File: config.mk
export PLATFORM = ihp-sg13g2
export DESIGN_NAME = dcm_prog_ctrl
export DESIGN_NICKNAME = d
export VERILOG_FILES = /design/src/rtl/dcm_prog_ctrl.sv
export SDC_FILE = /design/constraint.sdc
export NUM_CORES = 1
export LEC_CHECK = 0
export BUFFER_PORTS_ARGS = -buffer_cell sg13g2_buf_2
export CORE_MARGIN = 30
export CORE_UTILIZATION = 25
export DETAILED_ROUTE_END_ITERATION = 10
export GPL_TIMING_DRIVEN = 0
export PLACE_DENSITY = 0.4
export SYNTH_ARGS = -nofsm -noshare
export SYNTH_HDL_FRONTEND = slang
export SYNTH_SLANG_ARGS = --single-unit
File: constraint.sdc
create_clock -name clk_in -period 2.2 [get_ports clk_in]
set_clock_uncertainty 0.2 [all_clocks]
set_input_delay 0.33 -clock clk_in [delete_from_list [all_inputs] [get_ports clk_in]]
set_output_delay 0.33 -clock clk_in [all_outputs]
set_load 0.05 [all_outputs]
File: src/rtl/dcm_prog_ctrl.sv
// Serial M/D reprogramming sequencer for a DCM_CLKGEN (PROGCLK/PROGEN/PROGDATA),
// with PROGDONE/LOCKED confirmation and reset-and-retry recovery.
module dcm_prog_ctrl #(
    parameter int unsigned GAP_CYCLES = 2,
    parameter int unsigned TIMEOUT    = 50000,
    parameter int unsigned RST_CYCLES = 16,
    parameter int unsigned RETRY_MAX  = 3
) (
    input  logic       clk_in,
    input  logic       rstn_in,
    input  logic       cfg_valid,
    output logic       cfg_ready,
    input  logic [8:0] cfg_m,
    input  logic [8:0] cfg_d,
    output logic       prog_en,
    output logic       prog_data,
    input  logic       prog_done,
    input  logic       dcm_locked,
    output logic       dcm_rst,
    output logic       busy,
    output logic       done_pulse,
    output logic       cfg_err,
    output logic       err
);

    typedef enum logic [3:0] {
        IDLE, LOAD_D, GAP_A, LOAD_M, GAP_B, GO, WAIT_DONE, WAIT_LOCK, RECOVER
    } state_t;

    localparam logic [15:0] GAP_LAST     = 16'(GAP_CYCLES - 1);
    localparam logic [15:0] TIMEOUT_LAST = 16'(TIMEOUT - 1);
    localparam logic [15:0] RST_LAST     = 16'(RST_CYCLES - 1);
    localparam logic [15:0] LOAD_LAST    = 16'd9;

    state_t      state_q, state_d;
    logic [15:0] cnt_q, cnt_d;
    logic [7:0]  retry_q, retry_d, retryNext;
    logic [7:0]  m1_q, m1_d, d1_q, d1_d;
    logic        err_q, err_d;
    logic        cfgReady_q, cfgReady_d;
    logic        progEn_q, progEn_d;
    logic        progData_q, progData_d;
    logic        dcmRst_q, dcmRst_d;
    logic        busy_q, busy_d;
    logic        donePulse_q, donePulse_d;
    logic        cfgErr_q, cfgErr_d;
    logic        cfgIllegal;
    logic [2:0]  bitIdx;

    // Outputs are derived from the next state so every pin is a flop that
    // changes on the same edge as the state it belongs to.
    always_comb begin
        state_d     = state_q;
        cnt_d       = cnt_q + 16'd1;
        retry_d     = retry_q;
        retryNext   = retry_q + 8'd1;
        m1_d        = m1_q;
        d1_d        = d1_q;
        err_d       = err_q;
        donePulse_d = 1'b0;
        cfgErr_d    = 1'b0;
        cfgIllegal  = (cfg_m < 9'd2) || (cfg_m > 9'd256) ||
                      (cfg_d == 9'd0) || (cfg_d > 9'd256);

        case (state_q)
            IDLE: begin
                cnt_d = 16'd0;
                if (cfg_valid && cfgReady_q) begin
                    if (cfgIllegal) begin
                        cfgErr_d = 1'b1;
                    end else begin
                        m1_d    = cfg_m[7:0] - 8'd1;
                        d1_d    = cfg_d[7:0] - 8'd1;
                        err_d   = 1'b0;
                        retry_d = 8'd0;
                        state_d = LOAD_D;
                    end
                end
            end
            LOAD_D: if (cnt_q == LOAD_LAST) begin state_d = GAP_A; cnt_d = 16'd0; end
            GAP_A:  if (cnt_q == GAP_LAST)  begin state_d = LOAD_M; cnt_d = 16'd0; end
            LOAD_M: if (cnt_q == LOAD_LAST) begin state_d = GAP_B; cnt_d = 16'd0; end
            GAP_B:  if (cnt_q == GAP_LAST)  begin state_d = GO; cnt_d = 16'd0; end
            GO: begin
                state_d = WAIT_DONE;
                cnt_d   = 16'd0;
            end
            // Status is checked before the timeout so a same-cycle arrival wins.
            WAIT_DONE: begin
                if (prog_done) begin
                    state_d = WAIT_LOCK;
                    cnt_d   = 16'd0;
                end else if (cnt_q == TIMEOUT_LAST) begin
                    state_d = RECOVER;
                    cnt_d   = 16'd0;
                end
            end
            WAIT_LOCK: begin
                if (dcm_locked) begin
                    state_d     = IDLE;
                    cnt_d       = 16'd0;
                    donePulse_d = 1'b1;
                end else if (cnt_q == TIMEOUT_LAST) begin
                    state_d = RECOVER;
                    cnt_d   = 16'd0;
                end
            end
            RECOVER: begin
                if (cnt_q == RST_LAST) begin
                    cnt_d   = 16'd0;
                    retry_d = retryNext;
                    if (32'(retryNext) <= RETRY_MAX) begin
                        state_d = LOAD_D;
                    end else begin
                        state_d = IDLE;
                        err_d   = 1'b1;
                    end
                end
            end
            default: begin
                state_d = IDLE;
                cnt_d   = 16'd0;
            end
        endcase

        cfgReady_d = (state_d == IDLE);
        busy_d     = (state_d != IDLE);
        progEn_d   = (state_d == LOAD_D) || (state_d == LOAD_M) || (state_d == GO);
        dcmRst_d   = (state_d == RECOVER);
        bitIdx     = cnt_d[2:0] - 3'd2;
        progData_d = 1'b0;
        // Each load frame is a two-bit command header followed by the value LSB first.
        if (state_d == LOAD_D) begin
            if (cnt_d == 16'd0)      progData_d = 1'b1;
            else if (cnt_d == 16'd1) progData_d = 1'b0;
            else                     progData_d = d1_d[bitIdx];
        end else if (state_d == LOAD_M) begin
            if (cnt_d < 16'd2)       progData_d = 1'b1;
            else                     progData_d = m1_d[bitIdx];
        end
    end

    always_ff @(posedge clk_in) begin
        if (!rstn_in) begin
            state_q     <= IDLE;
            cnt_q       <= 16'd0;
            retry_q     <= 8'd0;
            m1_q        <= 8'd0;
            d1_q        <= 8'd0;
            err_q       <= 1'b0;
            cfgReady_q  <= 1'b0;
            progEn_q    <= 1'b0;
            progData_q  <= 1'b0;
            dcmRst_q    <= 1'b0;
            busy_q      <= 1'b0;
            donePulse_q <= 1'b0;
            cfgErr_q    <= 1'b0;
        end else begin
            state_q     <= state_d;
            cnt_q       <= cnt_d;
            retry_q     <= retry_d;
            m1_q        <= m1_d;
            d1_q        <= d1_d;
            err_q       <= err_d;
            cfgReady_q  <= cfgReady_d;
            progEn_q    <= progEn_d;
            progData_q  <= progData_d;
            dcmRst_q    <= dcmRst_d;
            busy_q      <= busy_d;
            donePulse_q <= donePulse_d;
            cfgErr_q    <= cfgErr_d;
        end
    end

    assign cfg_ready  = cfgReady_q;
    assign prog_en    = progEn_q;
    assign prog_data  = progData_q;
    assign dcm_rst    = dcmRst_q;
    assign busy       = busy_q;
    assign done_pulse = donePulse_q;
    assign cfg_err    = cfgErr_q;
    assign err        = err_q;

endmodule

# Word level (Yosys, flattened, before mapping)
# Cells that the tools add are included.
word_totals:
  wordCells: 108
  rom_bits: 0
  mem_bits_rw: 0
  ff_bits: 52
  mem_count: 0
  inputBits: 23
  latchBits: 0
  output_inout_bits: 8
op_classes:
  shifts: 0
  n_mul: 0
  addsub: 5
  n_eq_ne: 21
  bitwise: 0
  div: 0
  n_mux: 45
  magnitude_cmp: 6
  n_reduce_logical: 18
op_table:
  columns: ["operator", "n"]
  rows:
  - ["$mux 16", 6]
  - ["$pmux 16 s5", 1]
  - ["$mux 8", 9]
  - ["$mux 4", 10]
  - ["$pmux 4 s9", 1]
  - ["$eq 16x1->1 const B", 2]
  - ["$eq 16x4->1 const B", 2]
  - ["$eq 4x3->1 const B", 5]
  - ["$gt 9x9->1 const B", 2]
  - ["$add 16x1->16 const B", 1]
  - ["$eq 16x16->1 const B", 1]
  - ["$logic_not 16->1", 1]
  - ["$lt 16x2->1 const B", 1]
  - ["$pmux 8 s2", 1]
  - ["$sub 8x1->8 const B", 2]
  - ["$mux 1", 14]
  - ["$eq 4x2->1 const B", 3]
  - ["$logic_not 9->1", 1]
  - ["$lt 9x2->1 const B", 1]
  - ["$add 8x1->8 const B", 1]
  - ["$eq 4x1->1 const B", 2]
  - ["$eq 4x4->1 const B", 2]
  - ["$le 8x2->1 const B", 1]
  - ["$logic_not 4->1", 2]
  - ["other kinds (14)", 23]

# Longest topological paths before layout
# Gate-level depths: netlist of the first run.
logic_depth:
  depth_word: 12
  mapped_depth: 13
  ltp_nobuf: 9

# Worst setup path before layout of the first run
# Ideal clock, no wire load.
synth_path:
  path_type: "input to register"
  start: "input cfg_d[0]"
  end: "register progData_q, in the netlist prog_data"
  n_path_buf: 3
  arrival_time_ps: 1764
  setup_slack_ps: 108
  path_stages: 12
  setup_ps: 128
  t_required_ps: 1872
  path_cell_list: "buf_4 or4_1 buf_4 or3_1 a221oi_1 buf_4 mux2_1 mux2_1 mux2_2 a21oi_1 a221oi_1 nor3_2"
synth_between:
  elab_chain_cells: 11
  word_cells_on_any_way: 25
  classes_between: "add/sub: 1; order compare: 1; eq/ne: 2; mux: 18; reduce/logical: 3"
synth_rtl:
  columns: ["item", "line_no", "source"]
  rows:
  - ["start, declared", "14", "input logic [8:0] cfg_d,"]
  - ["branches (longest 10 deep; another with $gt 9x9->1)", null, null]
  - ["$mux 1 (*)", "133", "if (state_d == LOAD_D) begin"]
  - ["end signal, assigned", "167", "progData_q <= progData_d;"]
  - ["end, declared", "42", "logic progData_q, progData_d;"]
# Mark *: on every way between the ends. The select of a mux whose other input is x is not followed.
# A chain may end at the register's enable or synchronous reset.

# Worst setup path in the final report of the first run
layout_path:
  start: "input cfg_d[1]"
  end: "register progData_q, in the netlist prog_data"
# Same word-level chain as after synthesis.

==> metrics.txt, run 1 <==
Seq/Total Area, Yosys=38.6%; Finished Layout Cells=551; Tapcells=0; H-tree Lvls=3; Layout Nets=571; layout cell share with drive strength beyond 1=17.1%; clk root buf=buf_8; total gr overflow=0; CP max FO=4; layout filler cell count=1,763; commonest non-fill, non-tap cell in the layout=nor2_1; CTS Hold Bufs=0; post-route ant nets=0; DR pass1 iterations=4; P_sw=345 uW; drt total wl=14,100 um; largest cells by area after synthesis=dfrbpq_1 (39%), nor2_1 (7.2%), xnor2_1 (4.0%), and2_1 (3.5%), a21oi_1 (3.4%); Sw Share=17.4%; Comb power frac=7.1%; Internal Power=1640 uW; Clock Pin Slew Worst Setup and Hold Paths=0.03 ns; post-synth top area cell=dfrbpq_1; FMAX=467 MHz; R2R cell count=14; Final Hold Fails=0; Boundary Pins=31; vias=3,153; run status=finished, final reports clean; Buf/Inv on CP=4; clock network power share=28.7%; clk buf depth=2; Slew @ Worst Pin=0.287 ns; vias in the first global route=3,290; peak supply drop=2800 uV; initial antenna violation count=0; crit path cell chain=buf_2, or4_1, buf_4, or3_1, a221oi_1, buf_4, buf_8, mux2_1, mux2_1, mux2_2, a21oi_2, a221oi_1, nor3_2; hold-critical path depth=2; critical path required time=2.05 ns; number of buffers created by CTS=9; Pwr per Cell Area=257 nW/um^2; initial core utilization=25.4%; crit path kind=primary input to flop; Post-Synthesis Cells=430; largest net degree at the start of global routing=9; Netlist cell types=39; Synth Cell Area=6480 um^2; ys flop type=dfrbpq_1; core footprint=25,500 um^2; Leak=1.14 uW; vias per cell=5.72; most frequent cells in the layout=nor2_1 (63), tiehi (51), dfrbpq_1 (48), buf_2 (35), buf_1 (30); P&R area growth vs syn=19.2%; Data arrival, critical path=1.99 ns; kind of end point of the critical path=flop; ANT cells=0; Hold Path Class=flop to flop; CP delay by family, top=simple AND/OR/NAND/NOR gates; setup violators final=0; top cell type's share of synthesized area=38.6%; CTS tree=built; Syn Area/Cell=15.1 um^2; Slew HR=88.6%; Final GP Congestion=0.498; Flop pwr share=64.2%; WL/cell=25.6 um; die area=48,800 um^2; CP max stage cell=or4_1; num rows=42; DRT iter0 DRCs=127; Die H=221 um; Post-Place Cells=522; DP HPWL=10,900 um; Tmin final=2.14 ns; clock sink total=51; worst skew pair latency=0.19 ns; GRT Util Overall=3.99%; fin. max-slew vios=0; Tcrit/Tclk final=97.3%; register bit count reported by yosys=51; drt drc=0; first-pass GRT wire length=21,800 um; CP startpoint kind=primary input; # port buffers=28; Largest stage delay, worst path=0.20 ns; Die Wd=221 um; RSZ-0062 raised after global routing=yes; max-fanout violation count=0; Ys Warns=1; Tot Pwr=1980 uW; max-cap check violation count=0; Crit. path cell count=13
## worst min-delay path, stage by stage, from the launching register on
cell and delay [ns]:
dfrbpq_1 0.17, nand2_1 0.03, a21oi_1 0.05
## cell type report
cell class                      count  area, um^2  share of cell area (%)
Inverter                           18        99.8                    1.29
Timing Repair Buffer               57         577                    7.47
Buffer                             33         535                    6.93
Clock inverter                      5        27.2                   0.353
Multi-Input combinational cell    327        3390                    44.0
Sequential cell                    51        2500                    32.4
Clock buffer                        9         212                    2.75
Tie cell                           51         370                    4.79
## final timing paths
path	from	end	slack, ns
setup / recovery	cfg_d[1]	prog_data$_SDFF_PN0_	0.06
hold / removal	m1_q[1]$_SDFF_PN0_	m1_q[1]$_SDFF_PN0_	0.09
setup reg to reg	state_q[0]$_SDFF_PN0_	prog_data$_SDFF_PN0_	0.09
hold reg to reg	m1_q[1]$_SDFF_PN0_	m1_q[1]$_SDFF_PN0_	0.09
## Yosys cell counts, drive strengths merged, types with 6 or more instances
library cell / number
a21o: 8
a21oi: 26
a22oi: 6
and2: 25
buf: 33
dfrbpq: 51
inv: 18
mux2: 12
nand2: 28
nand2b: 10
nand3: 13
nand3b: 7
nand4: 14
nor2: 67
nor3: 21
nor4: 8
o21ai: 24
xnor2: 18
xor2: 11
## through the flow
stage / util (%) / area (um^2) / hold WS (ns) / setup WS (ns) / setup TNS [ns]
6_report: 30.3 / 7720 / 0.0904 / 0.0594 / 0
5_1_grt: 30.3 / 7720 / 0.111 / -0.0498 / -0.0576
4_1_cts: 29.7 / 7560 / 0.0935 / 0.00767 / 0
3_5_place_dp: 28.3 / 7190 / 0.0852 / -0.539 / -6.19
3_3_place_gp: 27.9 / 7090 / 0.0792 / -0.186 / -0.343
2_1_floorplan: - / 6840 / 0.0712 / 0.108 / 0
## registers in the layout, summed over array words and instances, names as in the netlist
register	flops
busy	1
cnt_q	16
prog_en	1
prog_data	1
cfg_err	1
err	1
cfg_ready	1
d1_q	8
retry_q	8
m1_q	8
state_q	4
done_pulse	1
## timing repair
item,CTS,global route
endpoints found under the setup margin,19,8
resized for setup,15,19
setup buffers,8,7
gates cloned,0,0
pin swaps,5,14
## layer usage
layer / wire length [um] / track usage [%]
Metal5: 0 / 0
Metal4: 135 / 0
Metal3: 6750 / 7.11
Metal2: 7230 / 9.03
## power groups by stage
| stage | clock network (uW) | registers (uW) | logic [uW] |
|---|---|---|---|
| 3_5_place_dp | 0 | 1290 | 132 |
| 6_report | 570 | 1270 | 140 |
| 4_1_cts | 595 | 1270 | 138 |
| 5_1_grt | 631 | 1270 | 157 |
| 2_1_floorplan | 0 | 1290 | 76.1 |
| 3_3_place_gp | 0 | 1290 | 128 |
## cells by family after synthesis
group,count (synthesis),synth area share [%]
other,1,0.112
flip-flops,51,38.6
multiplexers,13,4.03
AO/OA/AOI/OAI,69,10.9
buffers and inverters,51,9.53
AND/OR/NAND/NOR,216,30.4
XOR/XNOR,29,6.50
Power figures use the tool's default switching activity.
==> run 2: changes to the inputs <==
- PLACE_DENSITY: 0.4 -> 0.39
- clock period: 2.2 -> 2 ns (I/O delays scaled with it)
==> run 2 against run 1 <==
  * The flow now finishes with violations (setup timing)
  * Setup slack worse by 0.10 ns
  * Wire length up 3.0%
  * Non-clock buffer count up 12
  * Largest cell class unchanged
  * Clock power up 10%
  * Via count up 0.76%
  * Register-to-register slack worse by 0.14 ns
  * Flip-flop and latch count unchanged
  * Design area up 2.8%
==> metrics.txt, run 2 (synthesis results as in run 1) <==
R2R cell count=13; kind of end point of the critical path=flop; drt total wl=14,500 um; crit path cell chain=buf_2, buf_8, nand3b_1, o21ai_1, a22oi_1, buf_4, or2_1, buf_16, mux4_1, mux2_2, a21oi_2, a221oi_1, nor3_2; Crit. path cell count=13; GR Metal2 Demand/Resource=10.0%; CTS tree=built; Layout Nets=583; clock sink total=51; Final GP Congestion=0.482; Clock Pin Slew Worst Setup and Hold Paths=0.03 ns; hold-critical path depth=2; vias=3,177; core footprint=25,500 um^2; drt drc=0; H-tree Lvls=3; Place WS=-0.669 ns; Slew HR=88.8%; peak supply drop=3640 uV; GRT Util Overall=4.11%; vias in the first global route=3,334; Final Hold Fails=0; Hold Path Class=flop to flop; first-pass GRT wire length=22,200 um; initial core utilization=25.4%; worst skew pair latency=0.19 ns; clk buf depth=2; Sw Share=17.5%; Setup crit start=state_q[1]$_SDFF_PN0_; Tcrit/Tclk final=102%; number of buffers created by CTS=9; WL Metal4=39 um; die area=48,800 um^2; P_sw=383 uW; Buf/Inv on CP=4; layout filler cell count=1,769; setup violators final=1; RSZ-0062 raised after global routing=yes; Comb power frac=7.5%; R2R Path Start=state_q[1]$_SDFF_PN0_; grt peak-use layer=Metal2; Flop pwr share=63.9%; ANT cells=0; Die Wd=221 um; clk root buf=buf_8; DP HPWL=11,100 um; largest net degree at the start of global routing=9; max-cap check violation count=0; DR pass1 iterations=4; max-fanout violation count=0; most frequent cells in the layout=nor2_1 (60), tiehi (51), dfrbpq_1 (45), buf_2 (43), buf_1 (36); CP max stage cell=mux4_1; crit path kind=flop to flop; CP startpoint kind=flop; Finished Layout Cells=563; Data arrival, critical path=1.89 ns; Util after Layout=31.2%; Slew @ Worst Pin=0.282 ns; commonest non-fill, non-tap cell in the layout=nor2_1; Die H=221 um; failing checks=setup timing; vias per cell=5.64; Pwr per Cell Area=276 nW/um^2; Leak=1.12 uW; WL Metal2=8130 um; # port buffers=28; initial antenna violation count=0; final worst slack=-0.0453 ns; max reg flops=16; FMAX=489 MHz; post-route ant nets=0; clock network power share=28.6%; DRT iter0 DRCs=148; layout cell share with drive strength beyond 1=20.2%; Metal3 Track Usage GR=6.73%; Seq. cell area=2510 um^2; P&R area growth vs syn=22.6%; Multi-input gate area=3460 um^2; Internal Power=1810 uW; CP max FO=8; Metal3 routed WL=6370 um; CP delay by family, top=buffers and inverters; fin. max-slew vios=0; run status=finished, violations left; Tapcells=0; Post-Place Cells=522; Biggest register=cnt_q; Largest stage delay, worst path=0.23 ns; CTS Hold Bufs=0; grt Metal4 use=0%; total gr overflow=0; WL/cell=25.8 um; num rows=42; Boundary Pins=31; Tmin final=2.05 ns; min-delay src=err$_SDFFE_PN0P_; critical path required time=1.85 ns
[run 2: worst paths after layout]
path,endpoint,slack (ns)
worst max-delay path,prog_data$_SDFF_PN0_,-0.05
worst min-delay path,err$_SDFFE_PN0P_,0.09
worst max register to register,prog_data$_SDFF_PN0_,-0.05
worst min register to register,err$_SDFFE_PN0P_,0.09
[run 2: stage by stage]
stage                     total power, uW  TNS (ns)  instance area (um^2)  hold slack [ns]
after floorplan                      1510   -0.0139                  6880           0.0712
after global placement               1560     -1.10                  7140           0.0801
after detailed placement             1570     -9.09                  7240           0.0842
after CTS                            2220   -0.0289                  7820           0.0881
after global routing                 2280    -0.211                  7940           0.0908
final                                2190   -0.0453                  7940           0.0892
[run 2: worst min-delay path: stages, from the launching register on]
cell and delay [ns]:
dfrbpq_1 0.18, a21oi_1 0.04, nor2_1 0.04
[run 2: repair_timing]
item                       CTS  global route
setup endpoints to repair   26            16
pin swaps                   18            14
gates resized for setup     37            24
cloned                       0             0
setup buffers               26             6
[run 2: power groups by stage]
stage | registers, uW | clock network [uW] | logic (uW)
after global routing | 1400 | 693 | 182
final | 1400 | 627 | 164
after detailed placement | 1420 | 0 | 149
after global placement | 1420 | 0 | 145
after CTS | 1400 | 656 | 162
after floorplan | 1420 | 0 | 87.1
[run 2: metal layers]
layer	vias to the layer above	share of wire (%)
Metal5	-	0
Metal4	0	0.27
Metal3	16	44
Metal2	1443	56
Metal1	1718	-
[run 2: final cells by class]
type                       count  share of cell area, %
clock inverter                 5                  0.343
buffer                        29                   6.08
timing repair buffer          73                   9.81
multi-input combinational    327                   43.6
tie                           51                   4.66
clock buffer                   9                   2.67
inverter                      18                   1.26
sequential                    51                   31.6
==> run 3: changes to the inputs <==
- ABC_AREA: default -> 1
==> run 3 against run 2 <==
  * The run now ends clean
  * Final cell count rose by 2.8%
  * Critical path depth grew 6
  * Sequential power is essentially flat
  * Die area is 7.9% lower
  * Synthesized area shrank 11%
  * Utilization rose by 0.41 points
  * Maximum frequency grew 3.4%
  * Power down 1.6%
  * Sequential share of layout area rose by 3.0 points
  * Via count shrank 4.2%
  * Largest cell class unchanged
==> metrics.txt, run 3 <==
run status=finished, final reports clean; kind of end point of the critical path=flop; Synth Cell Area=5780 um^2; ANT cells=0; ys flop type=dfrbpq_1; post-synth top area cell=dfrbpq_1; Area after DPL=6460 um^2; CTS Hold Bufs=0; Tot Pwr=2160 uW; commonest non-fill, non-tap cell in the layout=nand2_1; P_sw=369 uW; critical path required time=1.86 ns; Sw Share=17.1%; Slew @ Worst Pin=0.340 ns; Comb power frac=6.6%; FMAX=506 MHz; largest cells by area after synthesis=dfrbpq_1 (43%), nand2_1 (10%), nor2_1 (9.0%), nand3_1 (7.2%), xnor2_1 (4.0%); layout cell share with drive strength beyond 1=19.0%; num rows=40; max-cap check violation count=0; GRT Util Overall=3.99%; vias in the first global route=3,174; Final Hold Fails=0; clock network power share=28.6%; drt drc=0; Worst R2R End=prog_data$_SDFF_PN0_; Reg2Reg Setup Slack=0.04 ns; post-route cell area=7240 um^2; R2R Path Start=cnt_q[0]$_SDFF_PN0_; die area=45,000 um^2; clk buf depth=2; max-fanout violation count=0; DRT iter0 DRCs=94; fin. max-slew vios=0; XOR/XNOR share of the synthesized area=6.03%; vias per cell=5.25; # port buffers=29; CTS tree=built; initial core utilization=25.2%; max reg flops=16; RSZ-0062 raised after global routing=yes; simple-gate share of the synthesized area=40.6%; post-synthesis compound-gate area fraction=4.55%; commonest cells in the synthesized netlist=nand2_1 (82), nor2_1 (72), dfrbpq_1 (51), nand3_1 (46), inv_1 (41); Tapcells=0; top cell type's share of synthesized area=43.2%; Layout Nets=599; H-tree Lvls=3; number of buffers created by CTS=9; drt total wl=13,000 um; largest family of logic cells by synthesized area=simple AND/OR/NAND/NOR gates; most frequent cells in the layout=nand2_1 (71), nor2_1 (59), tiehi (51), buf_1 (47), dfrbpq_1 (47); Seq/Total Area, Yosys=43.2%; Final GP Congestion=0.494; CP startpoint kind=primary input; Slew HR=86.4%; Ys Warns=1; setup violators final=0; first-pass GRT wire length=20,200 um; core footprint=22,900 um^2; Syn Area/Cell=13.3 um^2; Tmin final=1.98 ns; peak supply drop=5730 uV; post-synthesis mux area share=0%; clock sink total=51; Pwr per Cell Area=298 nW/um^2; hold worst-path end=done_pulse$_SDFF_PN0_; Post-Synthesis Cells=434; Netlist cell types=30; Tcrit/Tclk final=98.9%; register bit count reported by yosys=51; Internal Power=1790 uW; Clock Pin Slew Worst Setup and Hold Paths=0.03 ns; crit path kind=primary input to flop; post-route ant nets=0; CP max FO=8; vias=3,042; DP HPWL=9800 um; Flop pwr share=64.8%; DR pass1 iterations=6; P&R area growth vs syn=25.3%; total gr overflow=0; min-delay src=dcm_locked; Leak=0.992 uW; hold-critical path depth=3; Hold Path Class=primary input to flop; WL/cell=22.4 um; Die H=212 um; Biggest register=cnt_q; Boundary Pins=31; largest net degree at the start of global routing=9; initial antenna violation count=0; Data arrival, critical path=1.84 ns; count leader, synth=nand2_1; worst skew pair latency=0.18 ns; R2R cell count=15; Die Wd=212 um; clk root buf=buf_8
## run 3: power groups by stage
| stage | Sequential, uW | Clock (uW) | Combinational [uW] |
|---|---|---|---|
| floorplan | 1420 | 0 | 71.3 |
| global placement | 1410 | 0 | 126 |
| detailed placement | 1410 | 0 | 129 |
| CTS | 1400 | 649 | 137 |
| global route | 1400 | 690 | 160 |
| finish | 1400 | 618 | 142 |
## run 3: area by class of cell
cell class / count / area [um^2]
fillers: 1609 / 15700
multi-input cells: 329 / 3100
flip-flops and latches: 51 / 2510
plain buffers: 9 / 83.5
clock buffers: 9 / 212
tie cells: 51 / 370
inverters: 44 / 254
repair buffers: 81 / 689
clock inverters: 5 / 27.2
## run 3: worst max-delay path by stage
stage,from,endpoint,slack [ns],cells after the start
after global routing,state_q[0]$_SDFF_PN0_,prog_data$_SDFF_PN0_,-0.10,19
after global placement,state_q[0]$_SDFF_PN0_,prog_data$_SDFF_PN0_,-0.40,16
after CTS,cnt_q[0]$_SDFF_PN0_,prog_data$_SDFF_PN0_,-0.02,16
after detailed placement,cfg_d[0],prog_data$_SDFF_PN0_,-0.53,18
final,cfg_d[1],prog_data$_SDFF_PN0_,0.02,19
after floorplan,cfg_d[0],prog_data$_SDFF_PN0_,0.04,15
## run 3: through the flow
step                      setup TNS, ns  util (%)  std cells  setup WS (ns)  hold WS (ns)
after floorplan                       0         -        484         0.0432        0.0788
after global placement            -2.88      27.9        513         -0.397        0.0917
after detailed placement          -5.25      28.2        520         -0.533        0.0956
after CTS                       -0.0177      30.6        563        -0.0177        0.0707
after global routing             -0.188      31.6        579         -0.103        0.0755
final                                 0      31.6        579         0.0219        0.0932
## run 3: routing by layer
metal	track usage (%)	vias up	part of all wire [%]	wire, um
Metal1	-	1686	-	-
Metal2	9.43	1333	52	6760
Metal3	6.81	23	47	6110
Metal4	0	0	0.77	100
Metal5	0	-	0	0
## run 3: kinds of logic after synthesis
kind of cell    Yosys count
other cells               1
compound gates           28
buf+inv                  53
simple gates            277
xor+xnor                 24
flops                    51
## run 3: critical path, stage by stage
cell	delay (ns)
buf_2	0.07
nor2_2	0.06
nand4_1	0.13
buf_1	0.11
nor3_2	0.11
nand3_1	0.11
nand2_2	0.06
nand3_1	0.07
buf_2	0.11
buf_4	0.08
buf_4	0.09
nand2b_1	0.06
nand3_1	0.10
nor2b_1	0.10
nand2_1	0.04
nand3_1	0.10
nand2_2	0.05
nor2b_2	0.03
nor2_2	0.05
## run 3: timing repair
item                       in CTS  in global routing
pin swaps                      21                 23
setup endpoints to repair      10                  5
setup buffers                  29                 17
resized for setup              24                 27
